==> config.mk <==
export PLATFORM = ihp-sg13g2
export DESIGN_NAME = uart_rx_param_flat
export DESIGN_NICKNAME = d
export VERILOG_FILES = /design/src/rtl/uart_pkg.sv /design/src/rtl/uart_rx_param_if.sv /design/src/rtl/uart_rx_fifo.sv /design/src/rtl/uart_rx_param.sv /design/src/flat_wrapper.sv
export SDC_FILE = /design/constraint.sdc
export NUM_CORES = 1
export LEC_CHECK = 0
export ABC_AREA = 0
export BUFFER_PORTS_ARGS = -buffer_cell sg13g2_buf_4
export CAP_MARGIN = 20
export CORE_ASPECT_RATIO = 0.7
export CORE_MARGIN = 25
export CORE_UTILIZATION = 30
export DETAILED_ROUTE_END_ITERATION = 12
export PLACE_DENSITY_LB_ADDON = 0.2
export SLEW_MARGIN = 15
export SYNTH_ARGS = -nofsm -noshare
export SYNTH_HDL_FRONTEND = slang
export SYNTH_SLANG_ARGS = --single-unit
==> constraint.sdc <==
create_clock -name clk -period 2.5 [get_ports clk]
set_clock_uncertainty 0.05 [all_clocks]
set_input_delay 0 -clock clk [delete_from_list [all_inputs] [get_ports clk]]
set_output_delay 0 -clock clk [all_outputs]
set_load 0.02 [all_outputs]
==> src/rtl/uart_pkg.sv <==
// rtl/uart_pkg.sv - shared types and helpers for the parametrised UART receiver
package uart_pkg;

    localparam int unsigned MAJ_SAMPLES = 3;

    typedef enum logic [2:0] {
        S_IDLE,
        S_START,
        S_DATA,
        S_PARITY,
        S_STOP1,
        S_STOP2
    } rx_state_e;

    typedef struct packed {
        logic pe;
        logic fe;
    } rx_status_t;

    function automatic logic majority(input logic [MAJ_SAMPLES-1:0] s);
        return (s[0] & s[1]) | (s[0] & s[2]) | (s[1] & s[2]);
    endfunction

endpackage

==> src/rtl/uart_rx_param_if.sv <==
// rtl/uart_rx_param_if.sv - receive-side valid/ready stream carrying data and error flags
interface uart_rx_param_if #(
    parameter int DATA_BITS = 8
);
    logic [DATA_BITS-1:0] rx_data;
    logic                 parity_err;
    logic                 frame_err;
    logic                 rx_valid;
    logic                 rx_ready;

    modport master (output rx_data, parity_err, frame_err, rx_valid, input rx_ready);
    modport slave  (input rx_data, parity_err, frame_err, rx_valid, output rx_ready);
endinterface

==> src/rtl/uart_rx_fifo.sv <==
// rtl/uart_rx_fifo.sv - generic synchronous show-ahead FIFO with push/pop/full/empty
module uart_rx_fifo #(
    parameter int WIDTH = 8,
    parameter int DEPTH = 4
) (
    input  logic             clk,
    input  logic             reset_n,
    input  logic             push,
    input  logic [WIDTH-1:0] push_data,
    input  logic             pop,
    output logic [WIDTH-1:0] pop_data,
    output logic             full,
    output logic             empty
);
    localparam int AW = $clog2(DEPTH);
    localparam logic [AW:0] FULL_CNT = (AW+1)'(DEPTH);

    logic [WIDTH-1:0] mem [DEPTH];
    logic [AW-1:0]    wr_ptr, rd_ptr;
    logic [AW:0]      count;
    logic             do_push, do_pop;

    assign empty    = (count == '0);
    assign full     = (count == FULL_CNT);
    // A pop on an empty FIFO is ignored; a full FIFO still accepts when it pops.
    assign do_pop   = pop && !empty;
    assign do_push  = push && (!full || do_pop);
    assign pop_data = mem[rd_ptr];

    always_ff @(posedge clk or negedge reset_n) begin
        if (!reset_n) begin
            wr_ptr <= '0;
            rd_ptr <= '0;
            count  <= '0;
        end else begin
            if (do_push) wr_ptr <= wr_ptr + AW'(1);
            if (do_pop)  rd_ptr <= rd_ptr + AW'(1);
            case ({do_push, do_pop})
                2'b10:   count <= count + (AW+1)'(1);
                2'b01:   count <= count - (AW+1)'(1);
                default: count <= count;
            endcase
        end
    end

    always_ff @(posedge clk) begin
        if (do_push) mem[wr_ptr] <= push_data;
    end

endmodule

==> src/rtl/uart_rx_param.sv <==
// rtl/uart_rx_param.sv - oversampling UART receiver with runtime framing config and receive FIFO
module uart_rx_param
    import uart_pkg::*;
#(
    parameter int DATA_BITS  = 8,
    parameter int OVERSAMPLE = 16,
    parameter int DIV_WIDTH  = 16,
    parameter int FIFO_DEPTH = 4
) (
    input  logic                 clk,
    input  logic                 reset_n,
    input  logic [DIV_WIDTH-1:0] baud_div,
    input  logic                 parity_en,
    input  logic                 parity_odd,
    input  logic                 two_stop,
    input  logic                 rxd,
    uart_rx_param_if.master      rx,
    output logic                 overrun,
    output logic                 break_det,
    output logic                 busy
);
    localparam int SW = $clog2(OVERSAMPLE);
    localparam int IW = $clog2(DATA_BITS);
    localparam int EW = DATA_BITS + 2;
    localparam logic [SW-1:0] SC_LO  = SW'(OVERSAMPLE/2 - 1);
    localparam logic [SW-1:0] SC_MID = SW'(OVERSAMPLE/2);
    localparam logic [SW-1:0] SC_HI  = SW'(OVERSAMPLE/2 + 1);
    localparam logic [SW-1:0] SC_END = SW'(OVERSAMPLE - 1);
    localparam logic [IW-1:0] IDX_LAST = IW'(DATA_BITS - 1);
    localparam logic [DIV_WIDTH-1:0] DIV_ONE = DIV_WIDTH'(1);

    rx_state_e            state, state_next;
    logic                 rxd_meta, rs;
    logic [DIV_WIDTH-1:0] div_max, tick_cnt;
    logic                 tick, start_edge;
    logic [SW-1:0]        sc;
    logic [IW-1:0]        bit_idx;
    logic [DATA_BITS-1:0] shreg, hold_data;
    logic                 samp_lo, samp_mid, vote, fe_final;
    logic                 par_en_l, par_odd_l, two_stop_l, par_bit, armed;
    rx_status_t           status, head_st;
    logic                 done, brk, pop, fifo_full, fifo_empty;
    logic [EW-1:0]        head;

    always_ff @(posedge clk or negedge reset_n) begin
        if (!reset_n) begin
            rxd_meta <= 1'b1;
            rs       <= 1'b1;
        end else begin
            rxd_meta <= rxd;
            rs       <= rxd_meta;
        end
    end

    assign div_max    = (baud_div == '0) ? DIV_ONE : baud_div;
    assign tick       = (tick_cnt >= div_max - DIV_ONE);
    assign start_edge = (state == S_IDLE) && armed && !rs;
    assign vote       = majority({samp_lo, samp_mid, rs});
    assign fe_final   = status.fe | ~vote;

    always_ff @(posedge clk or negedge reset_n) begin
        if (!reset_n) state <= S_IDLE;
        else          state <= state_next;
    end

    always_comb begin
        state_next = state;
        case (state)
            S_IDLE:   if (armed && !rs) state_next = S_START;
            S_START:  if (tick) begin
                          if (sc == SC_HI && vote) state_next = S_IDLE;
                          else if (sc == SC_END)   state_next = S_DATA;
                      end
            S_DATA:   if (tick && sc == SC_END && bit_idx == IDX_LAST)
                          state_next = par_en_l ? S_PARITY : S_STOP1;
            S_PARITY: if (tick && sc == SC_END) state_next = S_STOP1;
            S_STOP1:  if (tick) begin
                          if (!two_stop_l && sc == SC_HI)     state_next = S_IDLE;
                          else if (two_stop_l && sc == SC_END) state_next = S_STOP2;
                      end
            S_STOP2:  if (tick && sc == SC_HI) state_next = S_IDLE;
            default:  state_next = S_IDLE;
        endcase
    end

    // Frames complete at the middle of the last stop bit so the next start edge can resync.
    always_comb begin
        busy = (state != S_IDLE);
        done = tick && (sc == SC_HI) &&
               ((state == S_STOP1 && !two_stop_l) || state == S_STOP2);
        brk  = done && fe_final && (shreg == '0) && !(par_en_l && par_bit);
    end

    always_ff @(posedge clk or negedge reset_n) begin
        if (!reset_n) begin
            tick_cnt   <= '0;
            sc         <= '0;
            bit_idx    <= '0;
            shreg      <= '0;
            samp_lo    <= 1'b1;
            samp_mid   <= 1'b1;
            par_en_l   <= 1'b0;
            par_odd_l  <= 1'b0;
            two_stop_l <= 1'b0;
            par_bit    <= 1'b0;
            status     <= '0;
            armed      <= 1'b1;
            hold_data  <= '0;
        end else begin
            tick_cnt <= (start_edge || tick) ? '0 : tick_cnt + DIV_ONE;
            if (start_edge) begin
                sc         <= '0;
                bit_idx    <= '0;
                status     <= '0;
                par_bit    <= 1'b0;
                par_en_l   <= parity_en;
                par_odd_l  <= parity_odd;
                two_stop_l <= two_stop;
            end else if (tick && state != S_IDLE) begin
                sc <= (sc == SC_END) ? '0 : sc + SW'(1);
                if (sc == SC_LO)  samp_lo  <= rs;
                if (sc == SC_MID) samp_mid <= rs;
                if (sc == SC_HI) begin
                    case (state)
                        S_DATA:   shreg <= {vote, shreg[DATA_BITS-1:1]};
                        S_PARITY: begin
                            par_bit   <= vote;
                            status.pe <= vote ^ (^shreg) ^ par_odd_l;
                        end
                        S_STOP1, S_STOP2: status.fe <= fe_final;
                        default: ;
                    endcase
                end
                if (state == S_DATA && sc == SC_END) bit_idx <= bit_idx + IW'(1);
            end
            // A break leaves the line low; re-arm only once it has been seen high again.
            if (brk)              armed <= 1'b0;
            else if (tick && rs)  armed <= 1'b1;
            if (!fifo_empty) hold_data <= head[DATA_BITS-1:0];
        end
    end

    assign pop = !fifo_empty && rx.rx_ready;

    uart_rx_fifo #(
        .WIDTH (EW),
        .DEPTH (FIFO_DEPTH)
    ) u_fifo (
        .clk       (clk),
        .reset_n   (reset_n),
        .push      (done),
        .push_data ({status.pe, fe_final, shreg}),
        .pop       (pop),
        .pop_data  (head),
        .full      (fifo_full),
        .empty     (fifo_empty)
    );

    assign head_st       = rx_status_t'(head[EW-1 -: 2]);
    assign rx.rx_valid   = !fifo_empty;
    assign rx.rx_data    = fifo_empty ? hold_data : head[DATA_BITS-1:0];
    assign rx.parity_err = !fifo_empty && head_st.pe;
    assign rx.frame_err  = !fifo_empty && head_st.fe;
    assign overrun       = done && fifo_full && !pop;
    assign break_det     = brk;

endmodule

==> src/flat_wrapper.sv <==
// flat-port wrapper written by rule: the top's interface ports become plain ports
module uart_rx_param_flat import uart_pkg::*;
#(
    parameter int DATA_BITS  = 8,
    parameter int OVERSAMPLE = 16,
    parameter int DIV_WIDTH  = 16,
    parameter int FIFO_DEPTH = 4
)
  (clk, reset_n, baud_div, parity_en, parity_odd, two_stop, rxd, overrun, break_det, busy, rx_rx_data, rx_parity_err, rx_frame_err, rx_rx_valid, rx_rx_ready);
  uart_rx_param_if #(.DATA_BITS(DATA_BITS)) rx_i ();
  input  logic clk;
  input  logic reset_n;
  input  logic [DIV_WIDTH-1:0] baud_div;
  input  logic parity_en;
  input  logic parity_odd;
  input  logic two_stop;
  input  logic rxd;
  output logic overrun;
  output logic break_det;
  output logic busy;
  output wire logic [$bits(rx_i.rx_data)-1:0] rx_rx_data;
  output wire logic [$bits(rx_i.parity_err)-1:0] rx_parity_err;
  output wire logic [$bits(rx_i.frame_err)-1:0] rx_frame_err;
  output wire logic [$bits(rx_i.rx_valid)-1:0] rx_rx_valid;
  input wire logic [$bits(rx_i.rx_ready)-1:0] rx_rx_ready;
  assign rx_rx_data = rx_i.rx_data;
  assign rx_parity_err = rx_i.parity_err;
  assign rx_frame_err = rx_i.frame_err;
  assign rx_rx_valid = rx_i.rx_valid;
  assign rx_i.rx_ready = rx_rx_ready;
  uart_rx_param #(.DATA_BITS(DATA_BITS), .OVERSAMPLE(OVERSAMPLE), .DIV_WIDTH(DIV_WIDTH), .FIFO_DEPTH(FIFO_DEPTH)) u_core (.clk(clk), .reset_n(reset_n), .baud_div(baud_div), .parity_en(parity_en), .parity_odd(parity_odd), .two_stop(two_stop), .rxd(rxd), .rx(rx_i), .overrun(overrun), .break_det(break_det), .busy(busy));
endmodule
Word level (Yosys, flattened, before mapping). Memory sizes are Yosys's and may differ from the RTL's. Cells that the tools add are included.

Flip-flop bits (word level): 60. Memory bits (writable): 40. Logic and storage cells: 151. Memories: 1.

Memories: u_core.u_fifo.mem (words 4, width 10, read ports 1, clocked after memory_dff 0, write ports 1, line uart_rx_fifo.sv:18) `logic [WIDTH-1:0] mem [DEPTH];`.

Add/sub/neg operators: 8. Magnitude comparators: 1. Eq/ne operators: 21. Multiplexer cells: 35. Bitwise gates (word level): 10. Reductions and logical operators: 55.

Operators with widths (number): $mux W3 (14); $mux W16 (2); $logic_and A1 B1 Y1 (25); $pmux W3 S6 (1); $add A16 B1 Y16 const B (1); $ge A16 B16 Y1 (1); $logic_not A16 Y1 (1); $sub A16 B1 Y16 const B (1); $reduce_bool A2 Y1 (7); $eq A3 B3 Y1 const B (4); $eq A4 B4 Y1 const B (3); $mux W4 (3); $reduce_and A3 Y1 (4); $mux W1 (10); $ne A2 B1 Y1 const B (5); $logic_not A8 Y1 (1); $mux W8 (1); $reduce_and A8 Y1 (1); $reduce_xor A8 Y1 (1); $add A3 B1 Y3 const B (2); $eq A3 B2 Y1 const B (2); $logic_not A1 Y1 (6); $logic_not A3 Y1 (2); $mux W2 (3); 19 further kinds (29).

Depth between registers and ports, before layout. Gate-level depths: netlist of the first run.

Word-level depth: 10. Depth in mapped cells: 14.

Hierarchy. From an unflattened synthesis of the first run, not the netlist that was laid out.

Cell total of the unflattened synthesis: 569. Area total of the unflattened synthesis: 10363.7 µm².

By module, submodules not included: uart_rx_param (times used 1, cells each 423, area an instance 6421.0 µm²); uart_rx_fifo (times used 1, cells each 146, area an instance 3942.7 µm²).

Least setup slack after synthesis of the first run. No wires, ideal clock.

Kind: input port to flip-flop. Start point: input baud_div[14]. End point: register u_core.par_bit. Data arrival time: 1.671 ns. Required time: 2.332 ns. Slack: 0.661 ns. Stages: 14. Buffers on the path: 4. Cell sequence: buf_4 -> or4_1 -> nor4_1 -> buf_2 -> or4_1 -> nand4_1 -> or3_1 -> a21o_1 -> a21oi_2 -> or2_1 -> buf_2 -> buf_8 -> nand4_1 -> mux2_1.

Longest elaborated chain between the ends: 7.

Ends and longest elaborated chain: start, declared (line flat_wrapper.sv:13) `input logic [DIV_WIDTH-1:0] baud_div;`; $logic_not A16 Y1 (line uart_rx_param.sv:55) `assign div_max = (baud_div == '0) ? DIV_ONE : baud_div;`; $mux W16 * (line uart_rx_param.sv:55); $sub A16 B1 Y16 * (line uart_rx_param.sv:56) `assign tick = (tick_cnt >= div_max - DIV_ONE);`; $ge A16 B16 Y1 * (line uart_rx_param.sv:56); $logic_and A1 B1 Y1 * (line uart_rx_param.sv:119) `end else if (tick && state != S_IDLE) begin`; $reduce_bool A2 Y1 (no source line) *; $reduce_and A3 Y1 (no source line) *; end signal, assigned (line uart_rx_param.sv:127) `par_bit <= vote;`; end, declared (line uart_rx_param.sv:40) `logic par_en_l, par_odd_l, two_stop_l, par_bit, armed;`.

Mark *: on every way between the ends. The rest lies on a longest branch, timed or not. A chain may end at the register's enable or synchronous reset.

Worst setup path in the final report of the first run.
Start point: input baud_div[0]. End point: memory u_core.u_fifo.mem[1][7] (netlist bit).

Longest elaborated chain between the ends: 9.

Ends and longest elaborated chain: $logic_not A16 Y1 (line uart_rx_param.sv:55); $mux W16 * (line uart_rx_param.sv:55); $sub A16 B1 Y16 * (line uart_rx_param.sv:56); $ge A16 B16 Y1 * (line uart_rx_param.sv:56); $logic_and A1 B1 Y1 * (2 in series) (line uart_rx_param.sv:89) `done = tick && (sc == SC_HI) &&`; $logic_and A1 B1 Y1 * (line uart_rx_fifo.sv:27) `assign do_push = push && (!full || do_pop);`; $mux W1 * (line uart_rx_fifo.sv:47) `if (do_push) mem[wr_ptr] <= push_data;`; $mux W1 (not written as such) * (line uart_rx_fifo.sv:47); end, declared (line uart_rx_fifo.sv:18).

Marked as above.

==> results of run 1 <==
-- cell type report --
class	instances	area, sq um	share of cell area, %
inverter	28	152.4	1.273
tie	40	290.3	2.425
clock buffer	17	749.3	6.259
clock inverter	12	65.32	0.5456
sequential	100	4899	40.92
multi-input combinational	398	4883	40.79
timing repair buffer	84	932.6	7.790
-- cell usage after synthesis (all sizes together) --
cell type	count
dfrbpq	100
mux2	70
buf	53
nor2	38
o21ai	33
inv	28
nand2	28
nor3	28
a21oi	21
nand4	21
xnor2	21
nand3	16
nor2b	16
nand2b	11
nor4	11
mux4	10
xor2	10
a21o	9
a221oi	9
and2	9
a22oi	7
or2	7
nand3b	6
or3	6
and4	4
or4	4
and3	3
tiehi	1
-- how the worst max path moves through the flow --
stage	from	end	slack, ps	cells past startpoint
floorplan	baud_div[14]	u_core.par_bit	660	14
global placement	baud_div[0]	u_core.u_fifo.mem[1][1]	50	12
detailed placement	baud_div[0]	u_core.u_fifo.mem[1][1]	10	12
CTS	baud_div[14]	overrun	310	12
global route	baud_div[0]	overrun	100	11
finish	baud_div[0]	u_core.u_fifo.mem[1][7]	290	12
-- metal layers --
layer	part of all wire, %	up-vias	track usage [%]
Metal3	50	40	7.986
Metal5	0	-	0
Metal1	-	2280	-
Metal4	0.73	0	0
Metal2	49	1950	10.11
-- worst max-delay path: stages --
cell and delay, ps:
buf_4 70, or4_1 310, nor4_1 400, a21o_1 160
nand4_1 210, and3_1 150, or3_1 130, o21ai_1 170
nand2_2 160, nand4_1 100, buf_1 250, mux2_1 220
-- flip-flops by register name, indices dropped and copies added (netlist names) --
| register | count |
|---|---|
| u_core.rxd_meta | 1 |
| u_core.par_odd_l | 1 |
| u_core.state | 3 |
| u_core.u_fifo.wr_ptr | 2 |
| u_core.par_en_l | 1 |
| u_core.sc | 4 |
| u_core.tick_cnt | 16 |
| u_core.hold_data | 8 |
| u_core.rs | 1 |
| u_core.status | 2 |
| u_core.two_stop_l | 1 |
| u_core.par_bit | 1 |
| u_core.shreg | 8 |
| u_core.samp_lo | 1 |
| u_core.samp_mid | 1 |
| u_core.bit_idx | 3 |
| u_core.u_fifo.count | 3 |
| u_core.u_fifo.mem | 40 |
| u_core.u_fifo.rd_ptr | 2 |
| u_core.armed | 1 |
-- cell families after synthesis --
kind of cell | count (synthesis) | share of synthesized area (%)
buffers and inverters | 81 | 6.919
muxes | 80 | 15.70
other | 1 | 0.06901
DFF | 100 | 46.59
and+or+nand+nor | 208 | 18.69
AOI/OAI and AO/OA | 79 | 7.762
xor gates and xnor gates | 31 | 4.279
-- through the flow --
step	instances	setup WS [ps]	hold slack [ps]	utilization [%]
final	679	294.8	143.6	34.61
after global routing	679	100.8	149.3	34.61
after CTS	679	311.9	145.2	34.61
after detailed placement	644	14.14	110.8	31.97
after global placement	644	51.10	106.6	31.97
after floorplan	619	660.7	0.8382	-
-- power groups by stage --
stage                     clock (mW)  sequential [mW]  combinational [mW]
after floorplan                    0             2.41               0.390
after global placement             0             2.46               0.436
after detailed placement           0             2.46               0.441
after CTS                       1.49             2.44               0.450
after global routing            1.54             2.46               0.505
final                           1.46             2.44               0.451
==> summary.txt, run 1 <==
Power
  – P_leak: between 1000 and 1500 nW
  – Sequential Power Share: 56.1%
  – Max IR drop VDD: 3.944 mV
  – P_sw: about 0.79 mW
  – Pint: 3.553 mW
  – Sw Share: 18.24%
  – PwrDens: ~360 nW/um^2
  – Clock power share: 33.5%
  – Gate power share: 10.4%
  – Pwr Total: 4.347 mW

GRT
  – GR Overflow Total: 0
  – Initial antenna violation count: 0
  – First-pass GRT wire length: 30200 um
  – Vias in the first global route: 4691
  – Largest net degree at the start of global routing: 17
  – GRT Total Usage: 4.470%

Cells and area
  – Most frequent cells in the layout: dfrbpq_1, mux2_1, inv_1, tiehi, buf_1
  – Finished Cell Area: about 12000 sq um
  – Layout fillers: 2218
  – Most common cell after layout, fill and taps aside: dfrbpq_1
  – Diodes inserted: 0
  – Area Growth Syn to Fin: 13.84%
  – Fin nets: between 600 and 700
  – Share of layout cells above drive strength 1: 9.867%

Floorplan
  – CORE AREA: roughly 35000 sq um
  – Row cnt: 41
  – Io pins: 37
  – Die area: around 57000 sq um
  – Tap Cells: 0
  – Die H: 206.6 um
  – Die Width: 273.8 um
  – Initial Util: between 30% and 40%

Synth
  – Synth warnings: 1
  – Synth cell types: 39
  – Cells after Synth: 580
  – Syn avg cell area: 18.13 sq um
  – Post-synth top area cell: dfrbpq_1
  – Area contributors post-synth: dfrbpq_1, mux2_1, mux4_1
  – Yosys reg bits: 100
  – Sequential area share after synthesis: 46.59%
  – Synth Cell Area: about 11000 sq um
  – Post-synth top area share: a little under half

Timing
  – Minimum clock period: 2205 ps
  – Worst slew pin tran: approximately 450 ps
  – RSZ-0062 raised after global routing: no
  – Slew Viols, Final: 0
  – Setup Total Neg Slack: 0 ps
  – Rel. slew slack: 81.87%
  – Pins over their fanout limit: 1
  – Tcrit/Tclk final: 88.21%
  – Max Freq: approximately 0.45 GHz
  – Hold Fails Final Rpt: 0
  – # setup viols final: 0

Clock tree
  – Clk Latency, worst-skew pair: 300 ps
  – Clock sinks: 100
  – CTS Buf Count: 17
  – Clk root buf: buf_8
  – Clk pin slew, worst setup/hold paths: about 30 ps
  – CTS H-tree depth: 4
  – Setup repair bufs after CTS: 0
  – Hold-fix buffers, CTS: 6
  – CTS tree: done
  – CTS max path bufs: 2
  – Resized Gates After CTS: 0

Setup path
  – R2R depth: 11
  – FF-to-FF End: u_core.u_fifo.mem[1][7]
  – Startpoint types: primary input
  – Critical path arrival: 2330 ps
  – Critical R2R Launch: u_core.tick_cnt[13]
  – WP data required: 2620 ps
  – WS Path Type: primary input to flop
  – Register-to-register setup slack: 420 ps
  – CP max FO: 7
  – Capturing element type of the critical path: flop

Placed design
  – GP Congestion: 0.4566
  – PortBufs: 36
  – Post-DP HPWL: 14360 um
  – DP Area: between 10000 and 15000 sq um

Worst hold path
  – Hold path cells: 0
  – Hold Path Class: flop to flop
  – Hold_sp: u_core.rxd_meta
  – Hold endpoint: u_core.rs

Detailed routing
  – DR pass1 iterations: 4
  – Avg WL per Cell: 26.99 um
  – Antenna violation net count after detailed routing: 0
  – Metal2 wire length: 9047 um
  – Via Count: 4270
  – Average via count per standard cell: 6.289
  – Initial DRC count: ~190
  – Metal4 Wirelength: 133 um
  – # DRC: 0
  – Drt total wl: 18330 um
  – WL Metal3: 9148 um

Outcome
  – Violated checks: fanout limit
  – Status: finished, violations left

Flow run
  – Max Cap Viol: 0
Note: power is estimated with default switching activity, not from simulation.
==> inputs of run 2 (changes only) <==
--- a/config.mk
+++ b/config.mk
@@ -8,6 +8,8 @@
 export ABC_AREA = 0
 export BUFFER_PORTS_ARGS = -buffer_cell sg13g2_buf_4
 export CAP_MARGIN = 20
+export CELL_PAD_IN_SITES_DETAIL_PLACEMENT = 1
+export CELL_PAD_IN_SITES_GLOBAL_PLACEMENT = 1
 export CORE_ASPECT_RATIO = 0.7
 export CORE_MARGIN = 25
 export CORE_UTILIZATION = 30
==> run 2 against run 1 <==
Effect of this change:
- the run still ends with fanout limit unresolved
- setup slack improved by 5.7 ps
- clock power is essentially flat
- sequential share of layout area shrank 0.26 points
- register-to-register slack better by 70 ps
- combinational power is 2% higher
- utilization grew 0.23 points
==> summary.txt, run 2 (same netlist as run 1, synthesis figures left out) <==
Outcome
  – Status: finished, violations left
  – Violated checks: fanout limit

Cells and area
  – Max reg flops: 40 (unchanged)
  – Fin nets: 700 (+1.2%)
  – Share of layout cells above drive strength 1: 10.04% (+0.18 points)
  – Largest register by flop count: u_core.u_fifo.mem
  – Most common cell after layout, fill and taps aside: dfrbpq_1
  – Most frequent cells in the layout: dfrbpq_1, mux2_1, buf_1
  – Post-layout utilization of the core: 34.83% (+0.23 points)
  – Diodes inserted: 0 (unchanged)
  – Largest regs: u_core.u_fifo.mem (40), u_core.tick_cnt (16)
  – Area Growth Syn to Fin: 14.58%
  – Layout fillers: 2377 (+7.2%)

Floorplan
  – Row cnt: 41 (unchanged)
  – CORE AREA: 34590 sq um (unchanged)
  – Die H: 206.6 um (unchanged)
  – Io pins: 37 (unchanged)
  – Die Width: 273.8 um (unchanged)
  – Die area: 56580 sq um (unchanged)
  – Initial Util: 30.40% (unchanged)
  – Tap Cells: 0 (unchanged)

Setup path
  – CP max FO: 7 (unchanged)
  – WP data required: 2450 ps (-170 ps)
  – Critical path arrival: 2150 ps (-180 ps)
  – Register-to-register setup slack: 490 ps (+70 ps)
  – WS Path Type: flop to primary output
  – Capturing element type of the critical path: primary output
  – Critical R2R Launch: u_core.tick_cnt[14]
  – FF-to-FF End: u_core.u_fifo.mem[3][7]
  – Startpoint types: flop
  – R2R depth: 11 (unchanged)

Placed design
  – Post-DP HPWL: 16310 um (+14%)
  – Setup WS pre-CTS: 110.6 ps (+96.51 ps)
  – GP Congestion: 0.4596 (+0.66%)
  – PortBufs: 36 (unchanged)

Detailed routing
  – Via Count: 4337 (+1.6%)
  – Average via count per standard cell: 6.313 (+0.39%)
  – Avg WL per Cell: 30.27 um (+12%)
  – Antenna violation net count after detailed routing: 0 (unchanged)
  – Drt total wl: 20790 um (+13%)
  – DR pass1 iterations: 4 (unchanged)
  – Initial DRC count: 187 (-3.1%)
  – # DRC: 0 (unchanged)

Worst hold path
  – Hold endpoint: u_core.rxd_meta
  – Hold path cells: 3 (+3)
  – Hold Path Class: primary input to flop
  – Hold_sp: rxd

Power
  – PwrDens: 363.0 nW/um^2 (about the same)
  – Max IR drop VDD: 4.362 mV (+11%)
  – P_leak: 1421 nW (-3.7%)

Timing
  – RSZ-0062 raised after global routing: no
  – Worst slew pin tran: 460.5 ps (+5.903 ps)
  – Setup Total Neg Slack: 0 ps (unchanged)
  – Slew Viols, Final: 0 (unchanged)
  – Pins over their fanout limit: 1 (unchanged)
  – Rel. slew slack: 81.63% (-0.24 points)
  – Minimum clock period: 2199 ps (-5.705 ps)
  – Tcrit/Tclk final: 87.98% (-0.23 points)
  – Hold Fails Final Rpt: 0 (unchanged)
  – Max Freq: 0.4547 GHz (+0.26%)
  – Final setup margin: 300.5 ps (+5.705 ps)
  – # setup viols final: 0 (unchanged)

Clock tree
  – CTS tree: done
  – Clk Latency, worst-skew pair: 300 ps (about the same)
  – Clk root buf: buf_8
  – Clock sinks: 100 (unchanged)
  – CTS max path bufs: 2 (unchanged)
  – Clk pin slew, worst setup/hold paths: 30 ps (about the same)
  – CTS Buf Count: 17 (unchanged)
  – CTS H-tree depth: 4 (unchanged)

GRT
  – First-pass GRT wire length: 33550 um (+11%)
  – Vias in the first global route: 4918 (+4.8%)
  – Largest net degree at the start of global routing: 17 (unchanged)
  – Initial antenna violation count: 0 (unchanged)
  – GR Overflow Total: 0 (unchanged)
  – GRT Total Usage: 5.050% (+0.58 points)

Flow run
  – Max Cap Viol: 0 (unchanged)
## run 2: cell count changes in the layout (fill, tap and decap cells not counted)
cell / before / now
buf_1: 38 / 45
buf_8: 1 / 2
nor2_1: 37 / 36
nor2_2: 1 / 2
## run 2: area by class of cell
type	instances	area, sq um	share of cell area, %
sequential	100	4899	40.66
multi-input combinational	398	4886	40.55
timing repair buffer	92	1007	8.357
clock buffer	17	749.3	6.219
tie	40	290.3	2.409
inverter	28	152.4	1.265
clock inverter	12	65.32	0.5421
## run 2: layer usage
| layer | up-vias | track usage (%) | wire [um] |
|---|---|---|---|
| Metal1 | 2291 | - | - |
| Metal5 | - | 0 | 0 |
| Metal2 | 2028 | 11.32 | 10180 |
| Metal3 | 18 | 9.094 | 10540 |
| Metal4 | 0 | 0 | 77 |
## run 2: worst max-delay path, stage by stage, from the launching register on
cell,delay [ps]
dfrbpq_1,230
inv_1,100
nor4_1,210
o21ai_1,100
o21ai_1,140
nand2_1,100
or2_1,140
a21oi_2,80
or2_1,150
buf_2,160
nand2_1,130
nor2_1,150
buf_4,160
## run 2: power breakdown
group / switching, mW / internal, mW
clock network: 0.496 / 0.973
logic: 0.215 / 0.243
registers: 0.108 / 2.34
total: 0.818 / 3.55
## run 2: worst max path at each step
stage	startpoint	end	slack [ps]	cells after the start
2_1_floorplan	baud_div[14]	u_core.par_bit	660	14
3_3_place_gp	baud_div[0]	u_core.u_fifo.mem[2][0]	170	12
3_5_place_dp	baud_div[14]	u_core.u_fifo.mem[3][1]	110	12
4_1_cts	u_core.tick_cnt[14]	break_det	230	12
5_1_grt	u_core.tick_cnt[14]	overrun	3	12
6_report	u_core.tick_cnt[14]	overrun	300	12
## run 2: timing repair
| item | CTS | global route |
|---|---|---|
| endpoints found under the hold margin | 10 | 0 |
| gates resized for setup | 0 | 1 |
| endpoints found under the setup margin | 0 | 1 |
| setup buffers | 0 | 0 |
| hold buffers | 6 | 0 |
## run 2: per-stage QoR
step	area, sq um	std cells	hold WS (ps)	total power [mW]
2_1_floorplan	10800	619	0.8382	2.797
3_3_place_gp	11130	652	75.85	2.904
3_5_place_dp	11130	652	72.93	2.919
4_1_cts	12050	687	134.0	4.407
5_1_grt	12050	687	112.6	4.541
6_report	12050	687	141.4	4.374
==> inputs of run 3 (changes only) <==
--- a/config.mk
+++ b/config.mk
@@ -14,6 +14,7 @@
 export CORE_MARGIN = 25
 export CORE_UTILIZATION = 30
 export DETAILED_ROUTE_END_ITERATION = 12
+export GPL_TIMING_DRIVEN = 0
 export PLACE_DENSITY_LB_ADDON = 0.2
 export SLEW_MARGIN = 15
 export SYNTH_ARGS = -nofsm -noshare
==> constraint.sdc (replaced) <==
create_clock -name clk -period 2.6 [get_ports clk]
set_clock_uncertainty 0.05 [all_clocks]
set_input_delay 0 -clock clk [delete_from_list [all_inputs] [get_ports clk]]
set_output_delay 0 -clock clk [all_outputs]
set_load 0.02 [all_outputs]
==> run 3 against run 2 <==
Effect of this change:
- the flow still finishes with violations (fanout limit)
- total power fell by 3.5%
- utilization rose by 0.79 points
- first-iteration DRC count rose by 6.4%
- register-to-register slack got worse by 150 ps
- cell count rose by 3.5%
- die area did not move
- sequential power fell by 5%
- count of clock-buffer cells in the layout did not move
- via count rose by 1.3%
- combinational power rose by 7.2%
- routed wire length rose by 6.9%
- clock power fell by 4%
==> summary.txt, run 3 (same netlist as run 1, synthesis figures left out) <==
Timing
  – Hold Fails Final Rpt: 0 (unchanged)
  – Pins over their fanout limit: 1 (unchanged)
  – Slew Viols, Final: 0 (unchanged)
  – Minimum clock period: 2330 ps
  – Worst slew pin tran: 413.5 ps (-47.06 ps)
  – RSZ-0062 raised after global routing: no
  – # setup viols final: 0 (unchanged)
  – Max Freq: ~0.43 GHz
  – Setup Total Neg Slack: 0 ps (unchanged)
  – Rel. slew slack: 83.51% (+1.9 points)
  – Tcrit/Tclk final: 89.60%
  – WHS: 144.8 ps (+3.421 ps)

Clock tree
  – CTS max path bufs: 2 (unchanged)
  – Clk Latency, worst-skew pair: 300 ps (about the same)
  – CTS tree: done
  – CTS H-tree depth: 4 (unchanged)
  – Clk pin slew, worst setup/hold paths: 30 ps (about the same)
  – Clk root buf: buf_8
  – Clock sinks: 100 (unchanged)
  – CTS Buf Count: 17 (unchanged)

Detailed routing
  – Average via count per standard cell: 6.181 (-2.1%)
  – Metal2 wire length: 10630 um (+4.4%)
  – DR pass1 iterations: 4 (unchanged)
  – WL Metal3: 11520 um (+9.3%)
  – # DRC: 0 (unchanged)
  – Metal4 Wirelength: 80 um (+3.9%)
  – Avg WL per Cell: 31.25 um (+3.3%)
  – Drt total wl: 22220 um (+6.9%)
  – Initial DRC count: 199 (+6.4%)
  – Antenna violation net count after detailed routing: 0 (unchanged)
  – Via Count: 4395 (+1.3%)

Cells and area
  – Largest register by flop count: u_core.u_fifo.mem
  – Fin nets: 724 (+3.4%)
  – Layout fillers: 2377 (unchanged)
  – Diodes inserted: 0 (unchanged)
  – Non-Filler Instances: 711 (+3.5%)
  – Largest regs: u_core.u_fifo.mem (40), u_core.tick_cnt (16)
  – Max reg flops: 40 (unchanged)
  – Most frequent cells in the layout: dfrbpq_1, mux2_1, buf_1
  – Area Growth Syn to Fin: 17.17%
  – Finished Cell Area: 12320 sq um (+2.3%)
  – Most common cell after layout, fill and taps aside: dfrbpq_1
  – Share of layout cells above drive strength 1: 11.67% (+1.6 points)

GRT
  – Vias in the first global route: 4972 (+1.1%)
  – Largest net degree at the start of global routing: 17 (unchanged)
  – GRT Total Usage: 5.295% (+0.25 points)
  – Initial antenna violation count: 0 (unchanged)
  – GR Overflow Total: 0 (unchanged)
  – First-pass GRT wire length: 34960 um (+4.2%)

Worst hold path
  – Hold Path Class: flop to flop

Setup path
  – Buf/Inv on CP: 6 (+3)
  – Critical path arrival: 2450 ps (+300 ps)
  – Max stage delay cell, worst path: nor4_1
  – Startpoint types: primary input
  – Kind of cell adding the most delay to the critical path: simple AND/OR/NAND/NOR gates
  – WP data required: 2720 ps (+270 ps)
  – WS Path Type: primary input to flop
  – Slowest stage delay, CP: 350 ps (+120 ps)
  – Worst-path cell chain: buf_4 -> buf_1 -> nor4_1 -> nand4_1 -> buf_2 -> and2_1 -> a221oi_1 -> nand3_1 -> a21o_1 -> a21oi_2 -> or2_1 -> buf_2 -> buf_8 -> buf_1 -> nand4_1 -> mux2_1
  – Capturing element type of the critical path: flop
  – CP max FO: 8 (+1)

Floorplan
  – Row cnt: 41 (unchanged)
  – Die Width: 273.8 um (unchanged)
  – Io pins: 37 (unchanged)
  – Die area: 56580 sq um (unchanged)
  – Die H: 206.6 um (unchanged)
  – Tap Cells: 0 (unchanged)
  – CORE AREA: 34590 sq um (unchanged)
  – Initial Util: 30.40% (unchanged)

Placed design
  – Number of instances in the placed design: 674 (+3.4%)
  – DP Area: 11370 sq um (+2.2%)
  – GP Congestion: 0.4657 (+1.3%)
  – Post-DP HPWL: 17540 um (+7.5%)
  – PortBufs: 24 (-33%)

Power
  – Max IR drop VDD: 5.180 mV (+19%)
  – P_leak: 1403 nW (-1.3%)
  – PwrDens: 342.6 nW/um^2 (-5.6%)

Outcome
  – Violated checks: fanout limit
  – Status: finished, violations left

Flow run
  – Max Cap Viol: 0 (unchanged)
run 3: changes by cell type in the layout (fill, tap and decap cells not counted):
cell | previous run | this run
buf_2 | 4 | 17
buf_4 | 36 | 32
buf_8 | 2 | 6
buf_1 | 45 | 55
buf_16 | 16 | 17
run 3: metal layers:
layer,global-route usage (%),vias up,share of wire (%)
Metal1,-,2341,-
Metal2,11.37,2034,48
Metal3,9.924,20,52
Metal5,0,-,0
Metal4,0,0,0.36
run 3: cell type report:
cell class	instances	area [sq um]	share of cell area, %
flip-flops and latches	100	4899	39.76
multi-input cells	398	4886	39.66
clock buffers	17	749.3	6.082
repair buffers	63	704.0	5.713
plain buffers	53	575.2	4.668
tie cells	40	290.3	2.356
inverters	28	152.4	1.237
clock inverters	12	65.32	0.5301
run 3: power by group:
part | total, mW | switching [mW] | internal, mW
sequential | 2.32 | 0.0723 | 2.25
combinational | 0.491 | 0.244 | 0.246
clock | 1.41 | 0.474 | 0.934
run 3: timing repair:
action                     in CTS  in global routing
gates resized for setup         0                  6
setup endpoints to repair       0                 45
hold endpoints to repair        8                  0
hold buffers                    6                  0
setup buffers                   0                  2
run 3: worst paths after layout:
| path | startpoint | cells after the start | slack (ps) | to |
|---|---|---|---|---|
| max | baud_div[14] | 16 | 270 | u_core.samp_mid |
| min | u_core.rxd_meta | 0 | 140 | u_core.rs |
| max reg2reg | u_core.state[1] | 15 | 340 | u_core.u_fifo.mem[3][1] |
| min reg2reg | u_core.rxd_meta | 0 | 140 | u_core.rs |
| max in group asynchronous | reset_n | 5 | 1480 | u_core.tick_cnt[14] |
| min in group asynchronous | reset_n | 3 | 360 | u_core.hold_data[1] |
run 3: through the flow:
step | util, % | total power [mW] | setup WS, ps
after floorplan | - | 2.690 | 760.7
after global placement | 32.23 | 2.804 | 249.3
after detailed placement | 32.88 | 2.828 | -233.6
after CTS | 35.52 | 4.253 | 69.78
after global routing | 35.62 | 4.382 | 33.81
final | 35.62 | 4.221 | 270.3
